`src/rtl/hazard_ctrl_pkg.sv`:
```
// Shared encodings for the hazard controller: forwarding selects, stall causes
// and the multi-cycle scoreboard state type.
package hazard_ctrl_pkg;

    localparam logic [1:0] FWD_RF  = 2'b00;
    localparam logic [1:0] FWD_WB  = 2'b01;
    localparam logic [1:0] FWD_MEM = 2'b10;

    typedef enum logic [1:0] {
        CAUSE_NONE   = 2'b00,
        CAUSE_LOAD   = 2'b01,
        CAUSE_RAW    = 2'b10,
        CAUSE_STRUCT = 2'b11
    } stall_cause_e;

    typedef enum logic [1:0] {
        ST_IDLE = 2'b00,
        ST_BUSY = 2'b01,
        ST_DONE = 2'b10
    } sb_state_e;

    // MEM holds the younger result, so it wins over WB.
    function automatic logic [1:0] fwd_sel(input logic mem_hit, input logic wb_hit);
        if (mem_hit)
            return FWD_MEM;
        else if (wb_hit)
            return FWD_WB;
        else
            return FWD_RF;
    endfunction

endpackage

```
`src/rtl/hazard_ctrl_mul_scoreboard.sv`:
```
// Tracks one outstanding multi-cycle operation: busy window, done pulse and
// the destination register it will write.
//   state   | meaning
//   ST_IDLE | no operation outstanding
//   ST_BUSY | operation in flight, cnt_q counts down to zero
//   ST_DONE | result written back this cycle, new issue may be accepted
module mul_scoreboard
    import hazard_ctrl_pkg::*;
#(
    parameter int REG_ADDR_W = 5,
    parameter int MUL_LAT    = 4
) (
    input  logic                  clk,
    input  logic                  rst,
    input  logic                  issue_i,
    input  logic [REG_ADDR_W-1:0] issue_dst_i,
    output logic                  busy_o,
    output logic                  done_o,
    output logic [REG_ADDR_W-1:0] pending_dst_o
);

    localparam int CNT_BITS = (MUL_LAT > 2) ? $clog2(MUL_LAT) : 1;
    localparam logic [CNT_BITS-1:0] CNT_INIT = CNT_BITS'(MUL_LAT - 1);

    sb_state_e             state_q;
    logic [CNT_BITS-1:0]   cnt_q;
    logic [REG_ADDR_W-1:0] dst_q;
    logic                  busy_q;
    logic                  done_q;

    always_ff @(posedge clk) begin
        if (rst) begin
            state_q <= ST_IDLE;
            cnt_q   <= '0;
            dst_q   <= '0;
            busy_q  <= 1'b0;
            done_q  <= 1'b0;
        end else begin
            done_q <= 1'b0;
            case (state_q)
                ST_IDLE, ST_DONE: begin
                    if (issue_i) begin
                        state_q <= ST_BUSY;
                        cnt_q   <= CNT_INIT;
                        dst_q   <= issue_dst_i;
                        busy_q  <= 1'b1;
                    end else begin
                        state_q <= ST_IDLE;
                        busy_q  <= 1'b0;
                    end
                end
                ST_BUSY: begin
                    if (cnt_q == '0) begin
                        state_q <= ST_DONE;
                        busy_q  <= 1'b0;
                        done_q  <= 1'b1;
                    end else begin
                        cnt_q <= cnt_q - 1'b1;
                    end
                end
                default: begin
                    state_q <= ST_IDLE;
                    busy_q  <= 1'b0;
                end
            endcase
        end
    end

    assign busy_o        = busy_q;
    assign done_o        = done_q;
    assign pending_dst_o = dst_q;

endmodule

```
`src/rtl/hazard_ctrl.sv`:
```
// Hazard controller: EX operand forwarding, load-use and multi-cycle interlocks,
// and a saturating stalled-cycle counter.
module hazard_ctrl
    import hazard_ctrl_pkg::*;
#(
    parameter int REG_ADDR_W = 5,
    parameter int NUM_SRC    = 2,
    parameter int MUL_LAT    = 4,
    parameter int CNT_W      = 32
) (
    input  logic                          clk,
    input  logic                          rst,
    input  logic [NUM_SRC*REG_ADDR_W-1:0] ID_src_addr,
    input  logic [NUM_SRC-1:0]            ID_src_valid,
    input  logic                          ID_mul_valid,
    input  logic [REG_ADDR_W-1:0]         ID_mul_dst,
    input  logic [NUM_SRC*REG_ADDR_W-1:0] EX_src_addr,
    input  logic                          EX_MemRead,
    input  logic                          EX_RegWrite,
    input  logic [REG_ADDR_W-1:0]         EX_WriteRegister,
    input  logic                          MEM_RegWrite,
    input  logic                          WB_RegWrite,
    input  logic [REG_ADDR_W-1:0]         MEM_WriteRegister,
    input  logic [REG_ADDR_W-1:0]         WB_WriteRegister,
    output logic [2*NUM_SRC-1:0]          Forward,
    output logic                          stall,
    output logic                          flush_ex,
    output logic [1:0]                    stall_cause,
    output logic                          mul_busy,
    output logic                          mul_done,
    output logic [CNT_W-1:0]              stall_count
);

    logic                  load_use;
    logic                  raw_pend;
    logic                  struct_hz;
    logic                  mul_issue;
    logic [REG_ADDR_W-1:0] pending_dst;
    logic [CNT_W-1:0]      stall_count_q;

    always_comb begin
        Forward  = '0;
        load_use = 1'b0;
        raw_pend = 1'b0;
        for (int i = 0; i < NUM_SRC; i++) begin
            Forward[2*i +: 2] = fwd_sel(
                MEM_RegWrite && (MEM_WriteRegister != '0) &&
                    (MEM_WriteRegister == EX_src_addr[i*REG_ADDR_W +: REG_ADDR_W]),
                WB_RegWrite && (WB_WriteRegister != '0) &&
                    (WB_WriteRegister == EX_src_addr[i*REG_ADDR_W +: REG_ADDR_W]));
            // r0 reads never interlock, which also makes a dst of 0 harmless.
            if (ID_src_valid[i] && (ID_src_addr[i*REG_ADDR_W +: REG_ADDR_W] != '0)) begin
                if (EX_MemRead && EX_RegWrite &&
                    (EX_WriteRegister == ID_src_addr[i*REG_ADDR_W +: REG_ADDR_W]))
                    load_use = 1'b1;
                if (mul_busy && (pending_dst == ID_src_addr[i*REG_ADDR_W +: REG_ADDR_W]))
                    raw_pend = 1'b1;
            end
        end
    end

    assign struct_hz = mul_busy && ID_mul_valid;
    assign stall     = load_use || raw_pend || struct_hz;
    assign flush_ex  = stall;
    assign mul_issue = ID_mul_valid && !stall;

    always_comb begin
        if (load_use)
            stall_cause = CAUSE_LOAD;
        else if (raw_pend)
            stall_cause = CAUSE_RAW;
        else if (struct_hz)
            stall_cause = CAUSE_STRUCT;
        else
            stall_cause = CAUSE_NONE;
    end

    mul_scoreboard #(
        .REG_ADDR_W (REG_ADDR_W),
        .MUL_LAT    (MUL_LAT)
    ) u_mul_sb (
        .clk           (clk),
        .rst           (rst),
        .issue_i       (mul_issue),
        .issue_dst_i   (ID_mul_dst),
        .busy_o        (mul_busy),
        .done_o        (mul_done),
        .pending_dst_o (pending_dst)
    );

    always_ff @(posedge clk) begin
        if (rst)
            stall_count_q <= '0;
        else if (stall && (stall_count_q != '1))
            stall_count_q <= stall_count_q + 1'b1;
    end

    assign stall_count = stall_count_q;

endmodule

```
`config.mk`:
```
export PLATFORM = ihp-sg13g2
export DESIGN_NAME = hazard_ctrl
export DESIGN_NICKNAME = d
export VERILOG_FILES = /design/src/rtl/hazard_ctrl_pkg.sv /design/src/rtl/hazard_ctrl_mul_scoreboard.sv /design/src/rtl/hazard_ctrl.sv
export SDC_FILE = /design/constraint.sdc
export NUM_CORES = 1
export LEC_CHECK = 0
export ABC_AREA = 1
export CAP_MARGIN = 20
export CELL_PAD_IN_SITES_DETAIL_PLACEMENT = 1
export CELL_PAD_IN_SITES_GLOBAL_PLACEMENT = 1
export CORE_UTILIZATION = 45
export CTS_BUF_LIST = sg13g2_buf_4
export DETAILED_ROUTE_END_ITERATION = 10
export DONT_BUFFER_PORTS = 1
export MAX_ROUTING_LAYER = Metal4
export PLACE_DENSITY_LB_ADDON = 0.1
export SETUP_SLACK_MARGIN = 0.02
export SLEW_MARGIN = 20
export SYNTH_ARGS = -nofsm -noshare
export SYNTH_HDL_FRONTEND = slang
export SYNTH_HIERARCHICAL = 1
export SYNTH_SLANG_ARGS = --single-unit
```
`constraint.sdc`:
```
create_clock -name clk -period 4.2 [get_ports clk]
set_input_delay 0 -clock clk [delete_from_list [all_inputs] [get_ports clk]]
set_output_delay 0 -clock clk [all_outputs]
set_load 0.02 [all_outputs]
```
### Yosys cells after proc, flatten, opt, wreduce, memory -nomap -nowiden

Index checks and enable logic that the tools add are counted.

| storage, ports and cells | value |
|---|---|
| word-level logic and storage cells | 78 |
| memories kept | 0 |
| memory bits (writable) | 0 |
| memory bits (read-only) | 0 |
| register bits after elaboration | 43 |
| bits in latches | 0 |

| cells by class | value |
|---|---|
| multiply operators | 0 |
| eq/ne operators | 14 |
| shifts and indexed selects | 0 |
| bitwise gates (word level) | 1 |
| $lt $le $gt $ge | 0 |
| multiplexer cells | 25 |
| add/subtract/negate cells | 2 |
| divide/modulo/power cells | 0 |
| reductions and logical operators | 30 |

Operators by type and width:

| kind | number |
|---|---|
| == test 5 bit | 8 |
| adder 32 x 1 -> 32 bit, second input constant | 1 |
| != test 32 bit, second input constant | 1 |
| nonzero test 5 bit | 4 |
| logical AND 1 bit | 16 |
| 2-to-1 mux 2 bit | 8 |
| 2-to-1 mux 1 bit | 14 |
| case mux 2 bit (2 select lines) | 2 |
| zero test 2 bit | 2 |
| != test 2 bit, second input constant | 2 |
| OR reduction 2 bit | 2 |
| AND reduction 3 bit | 1 |
| == test 2 x 1 -> 1 bit, second input constant | 1 |
| == test 2 bit, second input constant | 1 |
| logical OR 1 bit | 2 |
| != test 2 x 1 -> 1 bit, second input constant | 1 |
| case mux 1 bit (2 select lines) | 1 |
| AND reduction 2 bit | 1 |
| nonzero test 2 bit | 1 |
| subtractor 2 x 1 -> 2 bit, second input constant | 1 |
| zero test 1 bit | 1 |
| NOT 1 bit | 1 |

### Logic depth before layout (Yosys ltp)

Gate-level depths: netlist of the first run.

| depth | value |
|---|---|
| depth after elaboration | 12 |
| depth in mapped cells | 15 |

### Modules after synthesis

The synthesis of the first run kept the hierarchy.

Modules (own cells, without submodules):

| module | instances | cells an instance | area each (µm²) | seq. area each (µm²) |
|---|---|---|---|---|
| hazard_ctrl | 1 | 340 | 4505.1 | 1567.6 |
| mul_scoreboard | 1 | 44 | 823.7 | 489.9 |

### Worst setup path after synthesis of the first run

OpenSTA, ideal clock, no wires.

| path | value |
|---|---|
| kind | reg2reg |
| from | register stall_count_q[2], in the netlist stall_count[2] |
| to | register stall_count_q[20], in the netlist stall_count[20] |
| arrival | 1.783 ns |
| setup slack | 2.290 ns |
| data required time | 4.073 ns |
| stages on the path, launching flop included | 15 |
| path buffers | 2 |
| path through | dfrbpq_1 > inv_1 > nor3_2 > nand4_1 > nor3_2 > nand4_1 > nor3_2 > nand4_1 > nor3_2 > nand4_1 > buf_4 > nand2_2 > buf_8 > nand2_2 > a21oi_2 |

| on the way | value |
|---|---|
| longest elaborated chain between the ends | 2 |

RTL lines:

| item | line | source |
|---|---|---|
| start: declaration | hazard_ctrl.sv:39 | `logic [CNT_W-1:0] stall_count_q;` |
| start signal: assignment | hazard_ctrl.sv:95 | `stall_count_q <= stall_count_q + 1'b1;` |
| parallel branches: the longest is 2 deep, another holds adder 32 x 1 -> 32 bit | -- |  |

Parallel ways; which one is timed is not known.
A chain may end at the register's enable or synchronous reset.

### Worst setup path after layout of the first run

| path | value |
|---|---|
| from | register stall_count_q[0], in the netlist stall_count[0] |
| to | register stall_count_q[25], in the netlist stall_count[25] |

The elaborated chain is that of the path after synthesis.

==> summary by stage, run 1 <==
STA
The measured slew at the worst slew-check pin is 0.530 ns. In the finished design, the share of the clock period the worst path needs comes to 0.593. The number of setup violations in the final report is 0. Setup repair after global routing left no endpoint under its margin. The final setup TNS is 0 ns. The total count of max-transition violations in the final report came to 0.

The final critical path time including I/O delays and setup is 2.49 ns. The clock skew after layout is 0.00661 ns. Based on the critical path, the design can be clocked at up to 0.401 GHz. The number of max-fanout violations in the final report is 0.

The worst slew slack as a fraction of its limit is 0.789. The hold violation total from the final report is 0. The minimum setup slack in the final design is 1.71 ns.

Floorplan
The chip width is 144 µm. The placeable core region is 11500 µm². In this run the count of I/O pins placed on the die edge is 91. The height of the die is 144 µm. The die area is 20700 µm². The effective utilization at floorplan is 0.464.

The standard-cell row count is 28. The flow inserted 0 tap cells.

Cells and area
The number of nets in the final layout is 496. The number of antenna diodes in the final layout is 0. The count of cells in the finished layout, fillers not included, comes to 451. The synthesis-to-layout area growth is 10.4%. The fraction of layout instances using a drive strength above 1 is 0.0976.

Setup path
The path type of the worst setup path is flop to flop. The maximum net fanout on the critical path is 6. The capturing element type of the critical path is a flop.

The cell with the largest stage delay on the worst path is nand4_1. Tracing the worst setup path back leads to its startpoint at stall_count[0]. The worst endpoint required time is 4.31 ns.

STA classifies the critical path startpoint as a flop. The data arrival time of the critical path is 2.60 ns. The longest individual stage delay on the worst path is 0.29 ns.

The startpoint identified for the worst register-to-register timing path is stall_count[0]. The critical path goes through nand2_2 > nor3_2 > nand4_1 > nor3_2 > nand4_1 > nor3_2 > nand4_1 > nor3_2 > nand4_1 > nand2_2 > buf_1 > buf_1 > nand2_1 > nand2_1 > nor2_1.

Drt
In this run, the number of DRC markers left after iteration 0 of detailed routing was 52. After detailed routing, the number of vias per cell comes to 5.71. The sum of Metal3 wire segment lengths after detailed routing is 5110 µm.

The routed layout has 2574 vias. Once detail routing completed, the nets flagged for antenna violations numbered 0. Detailed routing placed a total of 115 µm of wire on Metal4. The first-pass iteration count of the detailed router is 4. Dividing the detail-routed wire length by the instance count gives 25.7 µm. The detailed-route wire length is 11600 µm. The Metal2 wire length is 6350 µm. After detailed routing, the number of remaining DRC violations is 0.

Power
The part of the total power dissipated in sequential elements is 0.684. Of the total power, the clock network draws 0.212. The switching power total is 0.159 mW. The worst-case IR drop observed on VDD is 2060 µV. For this design the static power due to leakage is 321 nW. The combinational cell fraction of total power is 0.104. The switching power share of the total is 0.189. The internal power component is 0.680 mW. The ratio of total power to cell area is 143 nW/µm².

Synthesis
The share of synthesized area in the top cell type comes to 0.386. The portion of the post-synthesis area used by sequential elements is 0.386. The number of flip-flops and latches in the synthesized netlist is 42.

In this run the cell area of the synthesized design comes to 5330 µm². After synthesis, the netlist uses 32 different library cells. By area the synthesized netlist is led by dfrbpq_1 39%, nand2_1 7.4%, xor2_1 6.5%. The library cell with the largest summed area after synthesis is dfrbpq_1. Synthesis produced a netlist whose cell count is 384. A synthesized cell averages 13.9 µm². Yosys printed 4 warnings.

Placed design
Timing analysis after detailed placement gives a worst setup slack of 1.73 ns. In this run the tool buffered the top-level ports with 0 buffer cells. The number of cells after detailed placement is 425. The HPWL reported at the end of detailed placement is 9350 µm. At the end of routability-driven placement, the weighted congestion stood at 0.580.

Hold path
The startpoint of the worst hold path is ID_mul_valid. The min-delay analysis places its worst path in the category primary input to flop.

GRT
The most used routing layer in global routing is Metal2. The first global-routing pass estimated 18100 µm of wire. The number of global-route vias before repair is 2776. The total routing usage reported by global routing is 0.108. For this run, global-route usage on Metal2 was measured as 0.195. In the global route stage, Metal3 resource usage came out at 0.125. The fraction of Metal4 tracks used by global routing is 0. Global routing finished with a remaining overflow of 0. The number of antenna violations at the first check in global routing is 0. The pin count of the biggest net entering global routing is 27.

Clock tree
The buffer levels on the longest clock path is 2. The root buffer cell chosen for the clock tree is buf_4. CTS built an H-tree with a depth of 3. The TritonCTS clock tree is built. For the worst-skew pair, the clock arrives at the later sink with an insertion delay of 0.23 ns. For this design, the sink count on the clock tree is 42. Gates resized during post-CTS repair numbered 0. In this run, CTS created clock tree buffers numbering 9. The clock-pin slew on the worst setup and hold paths is 0.05 ns.

Outcome
The run finished with clean final reports.

Flow run
Max-cap violations in this run came to 0.
synthesized netlist by cell type:
cell / n
nand2b_2: 1
o21ai_1: 3
or4_1: 1
a21oi_1: 20
a21oi_2: 7
nor4_1: 7
nand2_2: 10
buf_8: 1
xor2_1: 24
a221oi_1: 1
nor2_1: 47
a22oi_1: 1
xnor2_1: 21
buf_1: 6
nor3_2: 12
nor3_1: 16
nor2_2: 3
buf_2: 2
inv_2: 1
nand3_1: 27
nand4_1: 13
a21o_1: 1
and2_1: 5
buf_4: 3
inv_1: 33
and3_1: 1
tiehi: 2
dfrbpq_1: 42
nor2b_1: 13
nand2_1: 54
nand2b_1: 5
inv_4: 1
cells in the final DEF, fill, tap and decap left out, types with 6 or more instances in the layout:
master / Yosys / final
nand2_1: 54 / 54
nor2_1: 47 / 47
dfrbpq_1: 42 / 42
tiehi: 2 / 42
inv_1: 33 / 39
nand3_1: 27 / 27
xor2_1: 24 / 24
xnor2_1: 21 / 21
a21oi_1: 20 / 20
buf_1: 6 / 18
nor3_1: 16 / 16
nand4_1: 13 / 13
nor2b_1: 13 / 13
nor3_2: 12 / 12
nand2_2: 10 / 10
buf_4: 3 / 9
nor4_1: 7 / 7
a21oi_2: 7 / 7
dlygate4sd3_1: 0 / 6
path summary, 6_finish.rpt:
| path | endpoint | slack [ns] | depth (start not counted) |
|---|---|---|---|
| min reg2reg | u_mul_sb/cnt_q[1] | 0.33 | 2 |
| max | stall_count[25] | 1.71 | 15 |
| min | u_mul_sb/cnt_q[1] | 0.10 | 5 |
| max reg2reg | stall_count[25] | 1.71 | 15 |
cell families after synthesis:
group	after synthesis	share of synthesized area
buf+inv	47	0.0613
other cells	2	0.00272
compound gates	33	0.0654
simple gates	215	0.362
xor+xnor	45	0.123
flops	42	0.386
per-stage QoR:
stage / util / hold WS [ns] / instance area, µm² / power (mW)
after CTS: 0.509 / 0.0936 / 5850 / 0.847
final: 0.512 / 0.100 / 5880 / 0.839
after global placement: 0.486 / 0.0692 / 5580 / 0.658
after detailed placement: 0.486 / 0.0667 / 5580 / 0.660
after floorplan: - / 0.122 / 5620 / 0.646
after global routing: 0.512 / 0.112 / 5880 / 0.876
power by group through the flow:
stage | clock network (mW) | registers, mW | logic [mW]
final | 0.178 | 0.574 | 0.0872
after CTS | 0.188 | 0.574 | 0.0854
after floorplan | 0 | 0.578 | 0.0687
after global placement | 0 | 0.581 | 0.0761
after global routing | 0.203 | 0.575 | 0.0983
after detailed placement | 0 | 0.582 | 0.0785
per-layer routing:
layer	share of wire	up-vias
Metal1	-	1374
Metal4	0.0099	0
Metal3	0.44	22
Metal2	0.55	1178
Metal5	0	-
area by class of cell:
class,count,area [µm²]
clock buffer,9,131
clock inverter,6,32.7
fill,848,5600
inverter,35,198
multi-input combinational,293,2930
sequential,42,2060
tie,42,305
timing repair buffer,24,229
state kept, by name, indices dropped and copies added, names as in the netlist:
| name | count |
|---|---|
| stall_count | 32 |
| u_mul_sb/pending_dst_o | 5 |
| u_mul_sb/cnt_q | 2 |
| u_mul_sb/state_q | 2 |
| u_mul_sb/done_o | 1 |
worst max-delay path, delay by kind of cell (launching register included):
family | cells | cell delay (ns)
simple gates | 13 | 1.71
buf+inv | 2 | 0.36
flops | 1 | 0.28
what timing repair did:
| action | CTS | global route |
|---|---|---|
| setup buffers | 0 | 0 |
| hold buffers | 6 | 0 |
| hold endpoints to repair | 26 | 0 |
Note: power is estimated with default switching activity, not from simulation.
==> inputs of run 2 (changes only) <==
- ABC_AREA: 1 -> 0
- clock period: 4.2 -> 2.3 ns (I/O delays scaled with it)
==> summary by stage, run 2 <==
Synthesis
The mean instance size in the synthesized netlist is 14.9 µm² (+7.5%). The number of warning messages in the yosys log is 4 (unchanged). Yosys attributes the largest share of cell area to dfrbpq_1 40%, xor2_1 7.3%, a21oi_1 4.2%.

The number of flip-flops and latches in the synthesized netlist came to 42 (unchanged). The area of the mapped netlist is 5180 µm² (-2.8%). The gate count of the mapped netlist is 347 (-9.6%). The share of the synthesized area in the top cell type is 0.397 (+0.0112). The count of different cell masters after synthesis was 31 (-3.1%). Among all cell types in the netlist, the one instantiated most often is dfrbpq_1. The library cell with the largest summed area after synthesis is dfrbpq_1.

The portion of the post-synthesis area used by sequential elements came to 0.397 (+0.0112). Ranked by instance count, the synthesized netlist is headed by 42 x dfrbpq_1, 29 x nand2_1, 29 x nor2_1. The most used flip-flop cell after synthesis is dfrbpq_1.

Placed design
The count of input and output buffers is 0 (unchanged). The HPWL reported at the end of detailed placement was 8930 µm (-4.6%). The routability-driven placement congestion ratio is 0.790 (+36%). The number of cells after detailed placement is 383 (-9.9%). The cell area reported after detailed placement was 5440 µm² (-2.6%). The placement-stage worst setup slack is 0.407 ns (-1.32 ns).

Drt
The vias per cell is 5.98 (+4.8%). The count of antenna-violating nets left after detailed routing came to 0 (unchanged). The wire length per cell is 28.0 µm (+9.3%). The detailed-route wire length is 11600 µm (+0.29%). The number of remaining DRC errors is 0 (unchanged). The routed via count is 2476 (-3.8%). The first-pass iteration count of the detailed router is 4 (unchanged). The count of routing violations after the opening detailed-route iteration is 137 (+160%).

Power
The worst vdd rail ir drop is 2300 µV (+12%). The total design power is 1.46 mW (+75%). The leakage power of the design is 324 nW (+0.90%). The ratio of total power to cell area is 254 nW/µm² (+78%).

Setup path
The signal on the critical path passes through nand4_1 > nor3_1 > nand4_1 > or3_1 > o21ai_1 > buf_1 > nor3_1 > mux2_1. The count of buffer and inverter cells on the critical path is 1 (-1). The longest individual stage delay on the worst path came to 0.29 ns (about the same).

The type of origin of the critical path is a flop. The cell with the largest stage delay on the worst path is dfrbpq_1. The data arrival time of the critical path is 2.05 ns (-0.55 ns). The worst endpoint required time is 2.41 ns (-1.90 ns).

The worst setup path is of the flop to flop kind. The maximum net fanout on the critical path is 7 (+1). The worst setup path is captured at a flop. The startpoint identified for the worst register-to-register timing path is stall_count[10]. The critical path's top delay family is simple AND/OR/NAND/NOR gates. The launching instance or port of the critical path is stall_count[10].

Cells and area
The final cell utilization of the core was 0.512 (-0.000582). The number of nets in the final layout is 459 (-7.5%). The number of antenna diodes is 0 (unchanged).

From synthesis to final layout, the design area changed by 11.5%. The flip-flop count of the largest register, all copies and words added is 32 (unchanged). The top cell types in the final layout, fill and taps aside, are 42 x dfrbpq_1, 42 x tiehi, 29 x nand2_1, 29 x nor2_1, 26 x xor2_1. The final instance area is 5770 µm² (-1.9%). The number of standard cells in the layout, taps in and fillers out is 414 (-8.2%). The fraction of layout instances using a drive strength above 1 is 0.0386 (-0.0589).

STA
The highest achievable clock rate is 0.518 GHz (+29%). The worst slack on hold paths is 0.0414 ns (-0.0588 ns). The share of the clock period used by the worst path after layout is 0.840 (+0.246).

The measured slew at the worst slew-check pin is 0.557 ns (+0.0269 ns). The number of max-fanout violations in the final report is 0 (unchanged). The hold violation total from the final report is 0 (unchanged). The number of setup violations in the final report is 0 (unchanged). The clock skew after layout is 0.00681 ns (+0.000198 ns). The total count of max-transition violations in the final report is 0 (unchanged). Setup repair after global routing left no endpoint under its margin. The final setup TNS was 0 ns (unchanged). The minimum setup slack in the final design is 0.368 ns (-1.34 ns). The worst slew slack as a fraction of its limit is 0.778 (-0.0107). The final critical path time including I/O delays and setup came to 1.93 ns (-0.560 ns).

Clock tree
The CTS H-tree depth was 3 (unchanged). The insertion delay to the later sink of the worst-skew pair is 0.23 ns (about the same). The post-cts repair resize count was 0 (unchanged).

The count of buffers added by post-CTS timing repair for setup is 0 (unchanged). The root cell of the clock tree is buf_4. The TritonCTS clock tree is built.

The buffer levels on the longest clock path is 2 (unchanged). The number of sinks handled by clock tree synthesis is 42 (unchanged). The number of buffers created by CTS is 9 (unchanged).

The clock-pin slew on the worst setup and hold paths is 0.04 ns (about the same).

Floorplan
The die area is 20200 µm² (-2.1%). The chip width is 142 µm (-1.1%). The placeable core region is 11300 µm² (-1.8%). The standard-cell row count is 28 (unchanged).

The well-tap cell count was 0 (unchanged). The number of I/O pins was 91 (unchanged). The effective utilization at floorplan is 0.459 (-0.00499). The height of the die is 142 µm (-1.1%).

Hold path
The type of the worst min-delay path is primary input to flop. The startpoint identified for the worst hold timing path is ID_mul_valid.

GRT
The number of global-route vias before repair is 2602 (-6.3%). The pin count of the biggest net entering global routing is 59 (+120%). The number of antenna violations at the first check in global routing is 0 (unchanged). The wire length of the first global-routing pass is 17700 µm (-2.1%). The total routing usage reported by global routing is 0.109 (+0.000664). The final global-route overflow total is 0 (unchanged).

Outcome
The run finished with clean final reports.

Flow run
The number of maximum-capacitance violations is 0 (unchanged).
## run 2: cell count changes in the layout (fill, tap and decap cells not counted), moves of 12 or more
cell / previous run / this run
mux2_1: 0 / 12
nor2_1: 47 / 29
o21ai_1: 3 / 21
inv_1: 39 / 25
nand2_1: 54 / 29
## run 2: metal layers
metal,routed length [µm],global-route usage
Metal2,6600,0.210
Metal3,4900,0.115
Metal4,105,0.000925
Metal5,0,-
## run 2: cell type report
| type | count | area [µm²] |
|---|---|---|
| Fill cell | 790 | 5510 |
| Multi-Input combinational cell | 273 | 2900 |
| Sequential cell | 42 | 2060 |
| Tie cell | 42 | 305 |
| Timing Repair Buffer | 23 | 240 |
| Clock buffer | 9 | 131 |
| Inverter | 19 | 103 |
| Clock inverter | 6 | 32.7 |
## run 2: path summary, 6_finish.rpt
| check | to | slack (ns) | cells past startpoint |
|---|---|---|---|
| setup reg to reg | stall_count[7] | 0.37 | 8 |
| setup / recovery | stall_count[7] | 0.37 | 8 |
| hold reg to reg | u_mul_sb/done_o | 0.33 | 1 |
| hold / removal | u_mul_sb/cnt_q[1] | 0.04 | 4 |
## run 2: worst reg2reg max path, delay by kind of cell, from the launching register on
family / cells / stage delay (ns)
AND/OR/NAND/NOR: 5 / 0.98
flip-flops: 1 / 0.29
AO/OA/AOI/OAI: 1 / 0.18
multiplexers: 1 / 0.14
buffers and inverters: 1 / 0.21
## run 2: logic make-up (layout without fill, tap and decap cells)
kind of cell	count (synthesis)	count (layout)	share of synthesized area
simple gates	172	172	0.317
compound gates	49	49	0.0890
flops	42	42	0.397
xor+xnor	40	40	0.112
buf+inv	30	57	0.0392
mux	12	12	0.0420
other cells	2	42	0.00280
## run 2: repair_timing
| action | CTS | global route |
|---|---|---|
| endpoints found under the hold margin | 42 | 0 |
| hold buffers | 6 | 0 |
| endpoints found under the setup margin | 0 | 0 |
## run 2: where the power goes
group / total (mW) / switching, mW / internal [mW]
combinational: 0.118 / 0.0653 / 0.0524
sequential: 1.02 / 0.0144 / 1.00
clock: 0.329 / 0.177 / 0.152
==> inputs of run 3 (changes only) <==
- clock period: 2.3 -> 1.9 ns (I/O delays scaled with it)
==> summary by stage, run 3 (synthesis gave the netlist of run 2 again) <==
Outcome
The run finished with clean final reports.

Hold path
The end point of the worst hold path is u_mul_sb/cnt_q[1]. The hold path depth is 4 (unchanged). The worst hold path begins at ID_mul_valid.

The type of the worst min-delay path is primary input to flop.

Floorplan
The effective utilization at floorplan is 0.459 (unchanged). The number of I/O pins came to 91 (unchanged). The chip width is 142 µm (unchanged). The height of the die is 142 µm (unchanged). The standard-cell row count was 28 (unchanged). The placeable core region is 11300 µm² (unchanged). The well-tap cell count is 0 (unchanged). The die area was 20200 µm² (unchanged).

GRT
The number of antenna violations at the first check in global routing is 0 (unchanged). The pin count of the biggest net entering global routing is 59 (unchanged). The number of global-route vias before repair is 2815 (+8.2%).

The final global-route overflow total was 0 (unchanged). The total routing usage reported by global routing is 0.115 (+0.00588). The wire length of the first global-routing pass was 18600 µm (+5.0%).

STA
The final critical path time including I/O delays and setup was 1.72 ns (-0.212 ns). The clock skew after layout is 0.00442 ns (-0.00239 ns). The total count of max-transition violations in the final report is 0 (unchanged).

Setup repair after global routing left no endpoint under its margin. The worst slew slack as a fraction of its limit was 0.789 (+0.0111). The hold violation total from the final report is 0 (unchanged). The share of the clock period used by the worst path after layout is 0.905 (+0.0654). The number of setup violations in the final report was 0 (unchanged). The highest achievable clock rate is 0.581 GHz (+12%). The final setup TNS came to 0 ns (unchanged). The measured slew at the worst slew-check pin is 0.529 ns (-0.0278 ns).

The number of max-fanout violations in the final report is 0 (unchanged).

Cells and area
The number of nets in the final layout is 480 (+4.6%). In the layout the commonest cells are 42 x tiehi, 41 x dfrbpq_1, 35 x buf_1, 29 x nand2_1, 29 x nor2_1. Relative to the synthesized area, the layout overhead comes to 14.4%. The library cell used most frequently in the layout, excluding fill and tap cells, is tiehi. The number of fill cells in the layout came to 789 (-0.13%). The number of antenna diodes is 0 (unchanged).

The fraction of layout instances using a drive strength above 1 is 0.0437 (+0.00503). The flip-flop count of the largest register, all copies and words added is 32 (unchanged).

Clock tree
The clock-pin slew on the worst setup and hold paths is 0.05 ns (about the same). The number of buffers created by CTS came to 9 (unchanged). The buffer levels on the longest clock path was 2 (unchanged). The TritonCTS clock tree is built. The CTS H-tree depth is 3 (unchanged). The insertion delay to the later sink of the worst-skew pair is 0.24 ns (about the same). The root cell of the clock tree is buf_4. The number of sinks handled by clock tree synthesis came to 42 (unchanged).

Drt
The number of remaining DRC errors was 0 (unchanged). The vias per cell is 6.17 (+3.2%). The routed via count is 2684 (+8.4%). The count of routing violations after the opening detailed-route iteration is 108 (-21%).

The first-pass iteration count of the detailed router came to 4 (unchanged). The sum of Metal3 wire segment lengths after detailed routing is 5240 µm (+7.0%). The count of antenna-violating nets left after detailed routing came to 0 (unchanged). The detailed-route wire length came to 12300 µm (+5.7%). The wire length per cell is 28.2 µm (+0.59%). The Metal2 wire length is 6830 µm (+3.5%). The wire length on Metal4 is 191 µm (+82%).

Placed design
The count of input and output buffers was 0 (unchanged). The HPWL reported at the end of detailed placement is 9270 µm (+3.8%). The routability-driven placement congestion ratio is 0.764 (-3.3%).

Setup path
The setup slack of the most critical reg-to-reg path is 0.18 ns (-0.19 ns). The maximum net fanout on the critical path came to 7 (unchanged). The startpoint identified for the worst register-to-register timing path is stall_count[21].

The path type of the worst setup path is flop to flop. The worst endpoint required time was 2.02 ns (-0.39 ns). The capturing element type of the critical path is a flop.

The number of cells on the worst reg-to-reg path came to 8 (unchanged). STA classifies the critical path startpoint as a flop. The worst register-to-register path ends at stall_count[27]. The data arrival time of the critical path is 1.84 ns (-0.21 ns).

Flow run
The number of maximum-capacitance violations came to 0 (unchanged).

Power
The ratio of total power to cell area came to 301 nW/µm² (+19%). The leakage power of the design is 313 nW (-3.4%). The total design power is 1.78 mW (+22%). The worst vdd rail ir drop was 4580 µV (+99%).
-- run 3: critical path, cell delays in order, from the launching register on --
cell and delay (ns):
dfrbpq_1 0.30, nand4_1 0.20, nor3_2 0.18, nand4_1 0.22, nor2b_2 0.15, o21ai_1 0.16
buf_1 0.21, o21ai_1 0.09, a21oi_1 0.07
-- run 3: routing by layer --
layer | share of wire | track usage
Metal2 | 0.56 | 0.217
Metal3 | 0.43 | 0.124
Metal4 | 0.016 | 0.000694
Metal5 | 0 | -
-- run 3: final cells by class --
cell class	instances	area (µm²)	share of cell area
tie	42	305	0.0514
multi-input combinational	273	2910	0.491
sequential	42	2060	0.348
inverter	19	103	0.0175
clock inverter	6	32.7	0.00551
timing repair buffer	44	385	0.0649
clock buffer	9	131	0.0220
-- run 3: report_power, final --
| part | total [mW] | switching [mW] | internal [mW] |
|---|---|---|---|
| clock network | 0.407 | 0.223 | 0.184 |
| registers | 1.23 | 0.0153 | 1.21 |
| logic | 0.146 | 0.0824 | 0.0633 |
| total | 1.78 | 0.320 | 1.46 |
-- run 3: worst max-delay path by stage --
stage,from,to,slack [ns],cells after the start
2_1_floorplan,u_mul_sb/pending_dst_o[2],u_mul_sb/pending_dst_o[0],0.33,11
3_3_place_gp,stall_count[20],stall_count[27],0.24,8
3_5_place_dp,stall_count[11],stall_count[27],0.18,8
4_1_cts,stall_count[20],stall_count[27],0.12,8
5_1_grt,stall_count[21],stall_count[27],0.03,8
6_report,stall_count[21],stall_count[27],0.18,8
-- run 3: what timing repair did --
action                                 4_1_cts  5_1_grt
setup buffers                                0        3
gates resized for setup                      0        2
endpoints found under the hold margin       42        0
setup endpoints to repair                    0        5
hold buffers                                 6        0
-- run 3: stage by stage --
stage | utilization | worst slack [ns] | instances | hold slack [ns] | cell area [µm²]
after floorplan | - | 0.332 | 387 | 0.104 | 5470
after global placement | 0.492 | 0.238 | 401 | 0.0773 | 5550
after detailed placement | 0.492 | 0.184 | 401 | 0.0746 | 5550
after CTS | 0.516 | 0.125 | 422 | 0.0494 | 5820
after global routing | 0.525 | 0.0251 | 435 | 0.0525 | 5930
final | 0.525 | 0.180 | 435 | 0.0463 | 5930
